File: config.mk
export PLATFORM = asap7
export DESIGN_NAME = ksa_swap_fsm
export DESIGN_NICKNAME = d
export VERILOG_FILES = /design/src/rtl/ksa_swap_fsm.sv
export SDC_FILE = /design/constraint.sdc
export NUM_CORES = 1
export LEC_CHECK = 0
export BUFFER_PORTS_ARGS = -buffer_cell BUFx4_ASAP7_75t_R
export CORE_ASPECT_RATIO = 0.9
export CORE_MARGIN = 1.5
export CORE_UTILIZATION = 40
export CORNER = TC
export CTS_CLUSTER_SIZE = 20
export DETAILED_ROUTE_END_ITERATION = 7
export PLACE_DENSITY_LB_ADDON = 0.3
export SLEW_MARGIN = 40
export SYNTH_ARGS = -nofsm -noshare
export SYNTH_HDL_FRONTEND = slang
export SYNTH_SLANG_ARGS = --single-unit
File: constraint.sdc
# times in ps, capacitances in fF
create_clock -name clk -period 620 [get_ports clk]
set_input_delay 62 -clock clk [delete_from_list [all_inputs] [get_ports clk]]
set_output_delay 62 -clock clk [all_outputs]
set_load 2 [all_outputs]
File: src/rtl/ksa_swap_fsm.sv
// RC4 key-scheduling permutation stage: walks i over 0..255, accumulates j and
// swaps s[i]/s[j] in the shared RAM, then holds done for the decrypt stage.
module ksa_swap_fsm #(
  parameter int KEY_BYTES = 3
) (
  input  logic                   clk,
  input  logic                   reset,
  input  logic                   start,
  input  logic [8*KEY_BYTES-1:0] secret_key,
  output logic [7:0]             mem_addr,
  output logic [7:0]             mem_data,
  output logic                   mem_wren,
  input  logic [7:0]             mem_q,
  output logic                   busy,
  output logic                   done
);

  typedef enum logic [2:0] {
    IDLE, RD_I, WT_I, RD_J, WT_J, WR_I, WR_J, DONE
  } state_t;

  localparam logic [3:0] K_LAST = 4'(KEY_BYTES - 1);

  state_t     state;
  logic [7:0] i, j, si, sj;
  logic [3:0] k;
  logic [7:0] key_byte;
  logic [7:0] j_next;

  // Key byte 0 sits in the most significant byte of secret_key.
  always_comb begin
    key_byte = '0;
    for (int n = 0; n < KEY_BYTES; n++)
      if (k == 4'(n)) key_byte = secret_key[8*(KEY_BYTES-1-n) +: 8];
  end

  assign j_next = j + mem_q + key_byte;

  // Write data is a pure mux of captured registers, so mem_q never reaches an output.
  assign mem_data = (state == WR_J) ? si : sj;

  always_ff @(posedge clk or posedge reset) begin
    if (reset) begin
      state    <= IDLE;
      i        <= '0;
      j        <= '0;
      k        <= '0;
      si       <= '0;
      sj       <= '0;
      mem_addr <= '0;
      mem_wren <= 1'b0;
      busy     <= 1'b0;
      done     <= 1'b0;
    end else begin
      case (state)
        IDLE, DONE: begin
          if (start) begin
            i        <= '0;
            j        <= '0;
            k        <= '0;
            mem_addr <= '0;
            mem_wren <= 1'b0;
            busy     <= 1'b1;
            done     <= 1'b0;
            state    <= RD_I;
          end
        end
        RD_I: state <= WT_I;
        WT_I: begin
          si       <= mem_q;
          j        <= j_next;
          mem_addr <= j_next;
          state    <= RD_J;
        end
        RD_J: state <= WT_J;
        WT_J: begin
          sj       <= mem_q;
          mem_addr <= i;
          mem_wren <= 1'b1;
          state    <= WR_I;
        end
        WR_I: begin
          mem_addr <= j;
          state    <= WR_J;
        end
        WR_J: begin
          mem_wren <= 1'b0;
          if (i == 8'hFF) begin
            busy  <= 1'b0;
            done  <= 1'b1;
            state <= DONE;
          end else begin
            i        <= i + 8'd1;
            k        <= (k == K_LAST) ? 4'd0 : k + 4'd1;
            mem_addr <= i + 8'd1;
            state    <= RD_I;
          end
        end
        default: state <= IDLE;
      endcase
    end
  end

endmodule

==> run_summary.xml, run 1 <==
<?xml version="1.0" encoding="UTF-8"?>
<metrics>
  <group name="sta">
    <metric name="timing.slew.headroom" unit="%">44.8</metric>
    <metric name="worst_margin_slew" unit="ps">177</metric>
    <metric name="setup_tns" unit="ps">0</metric>
    <metric name="maxSlewViolCount" unit="">0</metric>
    <metric name="setup_repair_after_global_routing_missed_its_margin" unit="">no</metric>
    <metric name="min_period" unit="ps">550</metric>
    <metric name="layout_worst_path_cycle_share" unit="%">88.7</metric>
    <metric name="clock.fmax" unit="MHz">1820</metric>
    <metric name="setup_viol" unit="">0</metric>
    <metric name="fin_skew" unit="ps">5.36</metric>
    <metric name="finalHoldViolations" unit="">0</metric>
  </group>
  <group name="critical_path">
    <metric name="worstSetupEndpointType" unit="">flip-flop</metric>
    <metric name="worst-endpoint-required" unit="ps">676</metric>
    <metric name="r2r_setup_slack" unit="ps">70</metric>
    <metric name="crit_arrival" unit="ps">606</metric>
    <metric name="critical_path_peak_fanout" unit="">7</metric>
    <metric name="depth_of_the_most_critical_reg_to_reg_path" unit="">12</metric>
    <metric name="category_of_the_critical_setup_timing_path" unit="">flip-flop to flip-flop</metric>
    <metric name="reg_to_reg_critical_path_endpoint" unit="">mem_addr[7]$_DFFE_PP0P_</metric>
    <metric name="worstReg2RegStart" unit="">k[0]$_DFFE_PP0P_</metric>
    <metric name="timing.critical_path.from_type" unit="">flip-flop</metric>
  </group>
  <group name="placement">
    <metric name="portbufs" unit="">53</metric>
    <metric name="place.detailed.instances" unit="">533</metric>
    <metric name="hpwl_after_detailed_placement" unit="um">835</metric>
    <metric name="globalplace.congestion" unit="">0.542</metric>
  </group>
  <group name="cells_and_area">
    <metric name="antenna_cells_inserted" unit="">0</metric>
    <metric name="post_route_cells_drive_above_1_share" unit="%">36.1</metric>
    <metric name="layoutNonFillerInstCount" unit="">541</metric>
    <metric name="post-route-util" unit="%">48.2</metric>
    <metric name="layout.nets" unit="">505</metric>
    <metric name="fillerInstances" unit="">657</metric>
    <metric name="layout-area-overhead-vs-synth" unit="%">18.4</metric>
  </group>
  <group name="min_path">
    <metric name="hold_end" unit="">sj[1]$_DFFE_PP0P_</metric>
    <metric name="min-delay-start" unit="">mem_q[1]</metric>
    <metric name="worstHoldPathCells" unit="">2</metric>
    <metric name="hold_path.class" unit="">input pin to flip-flop</metric>
  </group>
  <group name="logic_synthesis">
    <metric name="combinational_family_with_the_most_area_after_synthesis" unit="">compound AO/OA/AOI/OAI gates</metric>
    <metric name="syn_area_per_cell" unit="um2">0.137</metric>
    <metric name="synthArstFlopShare" unit="%">100</metric>
    <metric name="synth_seq_area_share" unit="%">37.4</metric>
    <metric name="yosys_register_bits" unit="">50</metric>
    <metric name="synth_area_leaders" unit="">DFFASRHQNx1 37%, OA21x2 8.3%, NAND2x1 5.9%</metric>
    <metric name="post-synth-top-area-fraction" unit="%">37.4</metric>
    <metric name="complex_gate_fraction_of_the_synthesized_area" unit="%">28.9</metric>
    <metric name="post_synth_fa_ha_maj_area_fraction" unit="%">3.74</metric>
    <metric name="yosys.area_share.simple" unit="%">18.2</metric>
    <metric name="post-synth-top-area-cell" unit="">DFFASRHQNx1</metric>
    <metric name="synth_flop_cell" unit="">DFFASRHQNx1</metric>
    <metric name="synth_cell_types" unit="">42</metric>
    <metric name="synthXorXnorAreaFrac" unit="%">4.43</metric>
    <metric name="yosysWarningCount" unit="">1</metric>
    <metric name="netlist_area_before_placement" unit="um2">50.7</metric>
    <metric name="syn_inst" unit="">369</metric>
  </group>
  <group name="grt">
    <metric name="global_route.usage.m4" unit="%">1.96</metric>
    <metric name="global_route.overflow_total" unit="">0</metric>
    <metric name="top_usage_layer" unit="">M2</metric>
    <metric name="gr_util_m3" unit="%">13.0</metric>
    <metric name="wire_length_of_the_first_global_routing_pass" unit="um">1720</metric>
    <metric name="global_route.usage.total" unit="%">6.55</metric>
    <metric name="grt.m2_usage" unit="%">15.5</metric>
    <metric name="grt_max_degree" unit="">51</metric>
    <metric name="via_count_of_the_first_global_routing_pass" unit="">3440</metric>
  </group>
  <group name="routing">
    <metric name="drc" unit="">0</metric>
    <metric name="vias" unit="">3776</metric>
    <metric name="detailroute.wirelength.m3" unit="um">520</metric>
    <metric name="drt-wirelength-per-cell" unit="um">2.00</metric>
    <metric name="route.detailed.vias_per_inst" unit="">6.98</metric>
    <metric name="dr_wl_m4" unit="um">89</metric>
    <metric name="ant_nets" unit="">0</metric>
    <metric name="detailedRoute.firstPassIterationCount" unit="">4</metric>
    <metric name="routedLengthm2" unit="um">446</metric>
    <metric name="drt_iter0_markers" unit="">90</metric>
    <metric name="detail_route.wirelength" unit="um">1080</metric>
  </group>
  <group name="floorplanning">
    <metric name="ioPinCount" unit="">54</metric>
    <metric name="floorplan.initialDensity" unit="%">40.7</metric>
    <metric name="row_count" unit="">39</metric>
    <metric name="dieArea" unit="um2">203</metric>
    <metric name="die_w" unit="um">14.9</metric>
    <metric name="floorplan.core_area" unit="um2">125</metric>
    <metric name="die_y_extent" unit="um">13.7</metric>
  </group>
  <group name="clocking">
    <metric name="number_of_buffers_between_clock_root_and_the_deepest_sink" unit="">2</metric>
    <metric name="post_cts_hold_buffer_count" unit="">0</metric>
    <metric name="cts-buffers-inserted" unit="">5</metric>
    <metric name="post-cts-setup-buffer-count" unit="">0</metric>
    <metric name="cts_root_buffer" unit="">BUFx4</metric>
    <metric name="clkSlewWorstSetupHoldPaths" unit="ps">33</metric>
    <metric name="tritoncts" unit="">done</metric>
    <metric name="h-tree-depth" unit="">2</metric>
    <metric name="worst_skew_pair_latency" unit="ps">62</metric>
    <metric name="post_cts_resized" unit="">0</metric>
    <metric name="tritoncts_num_sinks" unit="">50</metric>
  </group>
  <group name="power_and_ir_drop">
    <metric name="ir_drop" unit="uV">1760</metric>
    <metric name="power-per-cell-area" unit="mW/mm2">6350</metric>
    <metric name="leakagePower" unit="nW">45.3</metric>
  </group>
  <group name="flow_run">
    <metric name="maxCapViolCount" unit="">0</metric>
  </group>
  <group name="status">
    <metric name="outcome" unit="">completed</metric>
  </group>
</metrics>
## cells by family after synthesis
logic type,Yosys count
AOI/OAI and AO/OA,132
and+or+nand+nor,100
buffers and inverters,62
DFF,50
xor gates and xnor gates,14
adders and majority gates,10
other,1
## report_power, final
group          total [W]  internal (W)  leakage (nW)  switching (W)
Combinational   0.000210      0.000111          35.5      0.0000994
Clock          0.0000538     0.0000178         0.981      0.0000360
Sequential      0.000117      0.000102          8.79      0.0000143
Total           0.000381      0.000231          45.3       0.000150
## sequential cells by signal, summed over array words and instances, names as in the netlist
signal / flops
done: 1
si: 8
i: 8
busy: 1
k: 4
mem_wren: 1
j: 8
sj: 8
state: 3
mem_addr: 8
## critical path, stage by stage (launching register included)
cell	delay, ps
DFFASRHQNx1	79
INVx1	31
AND2x2	26
AND3x1	42
AO21x1	26
OA21x2	24
FAx1	99
FAx1	64
MAJx2	37
AO221x1	25
AND2x2	21
XNOR2x2	35
AO221x2	33
## cell type report
| class | instances | area, um2 | area share [%] |
|---|---|---|---|
| clock inverter | 3 | 0.306 | 0.510 |
| timing repair buffer | 57 | 5.88 | 9.80 |
| clock buffer | 5 | 0.510 | 0.851 |
| tap | 78 | 2.27 | 3.79 |
| multi-input combinational | 256 | 28.0 | 46.6 |
| tie | 50 | 2.19 | 3.65 |
| sequential | 50 | 19.0 | 31.6 |
| inverter | 42 | 1.90 | 3.16 |
## placed cells by master (no fill, tap or decap), types with 8 or more instances in the layout
| cell type | n |
|---|---|
| AND3x1 | 10 |
| FAx1 | 8 |
| AO21x1 | 33 |
| OA21x2 | 41 |
| OR3x1 | 16 |
| NOR2x1 | 12 |
| XNOR2x2 | 10 |
| TIEHIx1 | 50 |
| DFFASRHQNx1 | 50 |
| INVx1 | 39 |
| OAI21x1 | 16 |
| NAND2x1 | 34 |
| AOI21x1 | 11 |
| OA211x2 | 8 |
| AND2x2 | 13 |
| BUFx4 | 58 |
## worst max path at each step
stage                     start                       to  cells after the start
2_1_floorplan  k[0]$_DFFE_PP0P_  mem_addr[7]$_DFFE_PP0P_                     12
3_3_place_gp   k[0]$_DFFE_PP0P_         j[6]$_DFFE_PP0P_                     12
3_5_place_dp   k[0]$_DFFE_PP0P_         j[6]$_DFFE_PP0P_                     12
4_1_cts        k[0]$_DFFE_PP0P_  mem_addr[7]$_DFFE_PP0P_                     12
5_1_grt        k[0]$_DFFE_PP0P_  mem_addr[7]$_DFFE_PP0P_                     12
6_report       k[0]$_DFFE_PP0P_  mem_addr[7]$_DFFE_PP0P_                     12
## per-layer routing
| metal | up-vias | part of all wire (%) |
|---|---|---|
| M1 | 1386 | - |
| M2 | 2144 | 41 |
| M3 | 218 | 48 |
| M4 | 28 | 8.2 |
| M5 | 0 | 2.3 |
| M6 | 0 | 0 |
| M7 | - | 0 |
## per-stage QoR
step / setup WS, ps / total power, W / area, um2 / hold slack, ps
after floorplan: 110 / 0.000287 / 52.8 / 55.6
after CTS: 71.3 / 0.000382 / 60.0 / 26.2
after detailed placement: 74.3 / 0.000330 / 59.2 / 57.6
after global routing: 50.9 / 0.000395 / 60.0 / 23.7
final: 70.4 / 0.000381 / 60.0 / 27.4
after global placement: 87.9 / 0.000327 / 58.9 / 57.7
## synth_stat cells (3+ instances only)
cell type / count
DFFASRHQNx1: 50
OA21x2: 41
INVx1: 40
NAND2x1: 34
AO21x1: 33
OAI21x1: 16
OR3x1: 16
AND2x2: 13
BUFx2: 13
NOR2x1: 12
AOI21x1: 11
AND3x1: 10
XNOR2x2: 10
FAx1: 8
OA211x2: 8
AO221x2: 4
BUFx6f: 4
OAI22x1: 4
OR2x2: 4
XOR2x2: 4
AO221x1: 3
AO32x1: 3
OA22x2: 3
No activity file was read; power rests on OpenSTA's default activity.
==> run 2, diff against run 1 <==
--- a/config.mk
+++ b/config.mk
@@ -10,8 +10,8 @@
 export CORE_MARGIN = 1.5
 export CORE_UTILIZATION = 40
 export CORNER = TC
-export CTS_CLUSTER_SIZE = 20
 export DETAILED_ROUTE_END_ITERATION = 7
+export GPL_TIMING_DRIVEN = 0
 export PLACE_DENSITY_LB_ADDON = 0.3
 export SLEW_MARGIN = 40
 export SYNTH_ARGS = -nofsm -noshare
==> run 2 against run 1 <==
- core utilization rose by 1.8 points
- die area stayed put
- register-to-register slack worse by 6 ps
- via count shrank 0.56%
- clock power is 16% higher
- global-route usage increased by 0.24 points
- count of clock-buffer cells in the layout rose by 2
- critical path type unchanged
- largest cell class unchanged
- largest power group unchanged
==> run_summary.xml, run 2 (synthesized netlist as in run 1, its figures left out) <==
<?xml version="1.0" encoding="UTF-8"?>
<metrics>
  <group name="critical_path">
    <metric name="timing.critical_path.from_type" unit="">flip-flop</metric>
    <metric name="critical_path_peak_fanout" unit="">7</metric>
    <metric name="worstReg2RegStart" unit="">k[0]$_DFFE_PP0P_</metric>
    <metric name="worstSetupEndpointType" unit="">flip-flop</metric>
    <metric name="worst-endpoint-required" unit="ps">666</metric>
    <metric name="crit_arrival" unit="ps">601</metric>
    <metric name="r2r_setup_slack" unit="ps">64</metric>
    <metric name="category_of_the_critical_setup_timing_path" unit="">flip-flop to flip-flop</metric>
    <metric name="critPathLaunch" unit="">k[0]$_DFFE_PP0P_</metric>
  </group>
  <group name="routing">
    <metric name="ant_nets" unit="">0</metric>
    <metric name="detailedRoute.firstPassIterationCount" unit="">4</metric>
    <metric name="route.detailed.vias_per_inst" unit="">6.72</metric>
    <metric name="routedLengthm2" unit="um">437</metric>
    <metric name="dr_wl_m4" unit="um">118</metric>
    <metric name="drc" unit="">0</metric>
    <metric name="drt_iter0_markers" unit="">123</metric>
    <metric name="vias" unit="">3755</metric>
    <metric name="detail_route.wirelength" unit="um">1100</metric>
    <metric name="detailroute.wirelength.m3" unit="um">520</metric>
    <metric name="drt-wirelength-per-cell" unit="um">1.97</metric>
    <metric name="maxUsedRoutingLayer" unit="">M5</metric>
  </group>
  <group name="cells_and_area">
    <metric name="final_cell_area" unit="um2">62.3</metric>
    <metric name="regArea" unit="um2">19.0</metric>
    <metric name="layout.nets" unit="">523</metric>
    <metric name="antenna_cells_inserted" unit="">0</metric>
    <metric name="mostFrequentLayoutCells" unit="">58 x BUFx4, 50 x DFFASRHQNx1, 50 x TIEHIx1</metric>
    <metric name="multi_input_gate_area_in_the_final_layout" unit="um2">28.0</metric>
    <metric name="layout_commonest_cell" unit="">BUFx4</metric>
    <metric name="fillerInstances" unit="">647</metric>
    <metric name="post_route_cells_drive_above_1_share" unit="%">38.5</metric>
    <metric name="layout-area-overhead-vs-synth" unit="%">22.9</metric>
  </group>
  <group name="floorplanning">
    <metric name="floorplan.core_area" unit="um2">125</metric>
    <metric name="dieArea" unit="um2">203</metric>
    <metric name="row_count" unit="">39</metric>
    <metric name="floorplan.initialDensity" unit="%">40.7</metric>
    <metric name="die_w" unit="um">14.9</metric>
    <metric name="die_y_extent" unit="um">13.7</metric>
    <metric name="ioPinCount" unit="">54</metric>
  </group>
  <group name="sta">
    <metric name="worst_margin_slew" unit="ps">168</metric>
    <metric name="fin_skew" unit="ps">3.48</metric>
    <metric name="finalHoldViolations" unit="">0</metric>
    <metric name="finalHoldWorstSlack" unit="ps">9.38</metric>
    <metric name="layout_worst_path_cycle_share" unit="%">89.6</metric>
    <metric name="timing.slew.headroom" unit="%">47.6</metric>
    <metric name="min_period" unit="ps">556</metric>
    <metric name="setup_repair_after_global_routing_missed_its_margin" unit="">no</metric>
    <metric name="setup_viol" unit="">0</metric>
    <metric name="clock.fmax" unit="MHz">1800</metric>
    <metric name="setup_tns" unit="ps">0</metric>
    <metric name="maxSlewViolCount" unit="">0</metric>
  </group>
  <group name="status">
    <metric name="outcome" unit="">completed</metric>
  </group>
  <group name="clocking">
    <metric name="post_cts_resized" unit="">0</metric>
    <metric name="tritoncts_num_sinks" unit="">50</metric>
    <metric name="cts-buffers-inserted" unit="">5</metric>
    <metric name="cts_root_buffer" unit="">BUFx4</metric>
    <metric name="tritoncts" unit="">done</metric>
    <metric name="number_of_buffers_between_clock_root_and_the_deepest_sink" unit="">2</metric>
    <metric name="h-tree-depth" unit="">2</metric>
    <metric name="clkSlewWorstSetupHoldPaths" unit="ps">30</metric>
    <metric name="post-cts-setup-buffer-count" unit="">0</metric>
    <metric name="post_cts_hold_buffer_count" unit="">0</metric>
    <metric name="worst_skew_pair_latency" unit="ps">60</metric>
  </group>
  <group name="grt">
    <metric name="grt_max_degree" unit="">24</metric>
    <metric name="global_route.usage.total" unit="%">6.79</metric>
    <metric name="global_route.overflow_total" unit="">0</metric>
    <metric name="via_count_of_the_first_global_routing_pass" unit="">3468</metric>
    <metric name="wire_length_of_the_first_global_routing_pass" unit="um">1770</metric>
  </group>
  <group name="placement">
    <metric name="globalplace.congestion" unit="">0.567</metric>
    <metric name="portbufs" unit="">53</metric>
    <metric name="post_dp_cell_area" unit="um2">61.0</metric>
    <metric name="hpwl_after_detailed_placement" unit="um">879</metric>
  </group>
  <group name="power_and_ir_drop">
    <metric name="ir_drop" unit="uV">1610</metric>
    <metric name="leakagePower" unit="nW">49.3</metric>
    <metric name="power-per-cell-area" unit="mW/mm2">6210</metric>
    <metric name="totalPowerFinal" unit="W">0.000386</metric>
  </group>
  <group name="flow_run">
    <metric name="maxCapViolCount" unit="">0</metric>
  </group>
  <group name="min_path">
    <metric name="hold_path.class" unit="">input pin to async pin</metric>
  </group>
</metrics>
## run 2: cell types whose count changed in the layout (fill, tap and decap cells not counted)
cell,change
BUFx10,+2
BUFx12,+1
BUFx12f,+1
BUFx2,+13
BUFx4f,+1
BUFx6f,+2
CKINVDCx5p33,+1
INVx4,-1
INVx5,-1
INVx6,-1
## run 2: final cells by class
| cell class | instances | share of cell area [%] |
|---|---|---|
| Multi-Input combinational cell | 256 | 44.9 |
| Sequential cell | 50 | 30.4 |
| Timing Repair Buffer | 55 | 9.48 |
| Tap cell | 78 | 3.65 |
| Tie cell | 50 | 3.51 |
| Inverter | 42 | 3.04 |
| Buffer | 20 | 2.93 |
| Clock buffer | 7 | 1.48 |
| Clock inverter | 1 | 0.515 |
## run 2: worst paths after layout
path	end	depth (start not counted)
hold / removal	sj[0]$_DFFE_PP0P_	2
setup reg to reg	mem_addr[7]$_DFFE_PP0P_	12
max in group asynchronous	state[1]$_DFFE_PP0P_	3
setup / recovery	mem_addr[7]$_DFFE_PP0P_	12
hold reg to reg	j[2]$_DFFE_PP0P_	1
min in group clk	sj[1]$_DFFE_PP0P_	2
## run 2: worst max-delay path, cell delays in order, from the launching register on
cell and delay, ps:
DFFASRHQNx1 80, INVx1 32, AND2x2 26, AND3x1 42, AO21x1 30, OAI21x1 15
FAx1 130, INVx1 49, NAND2x1 23, MAJx2 34, AND2x2 21, XNOR2x2 30
AO221x2 29
## run 2: metrics by stage
step	worst slack, ps	instances	util (%)
4_1_cts	65.2	559	50.0
5_1_grt	43.4	559	50.0
3_5_place_dp	65.7	551	49.0
6_report	64.5	559	50.0
3_3_place_gp	75.6	549	48.6
2_1_floorplan	110	418	-
## run 2: routing by layer
layer | GRT usage, % | vias up
M3 | 13.5 | 218
M2 | 15.5 | 2085
M4 | 2.57 | 29
M7 | 0 | -
M1 | - | 1423
M5 | 1.62 | 0
M6 | 0 | 0
## run 2: power breakdown
part | internal, W | leakage, nW | switching [W]
Combinational | 0.000112 | 39.1 | 0.0000963
Clock | 0.0000294 | 1.35 | 0.0000328
Sequential | 0.000102 | 8.79 | 0.0000139
Total | 0.000244 | 49.3 | 0.000143
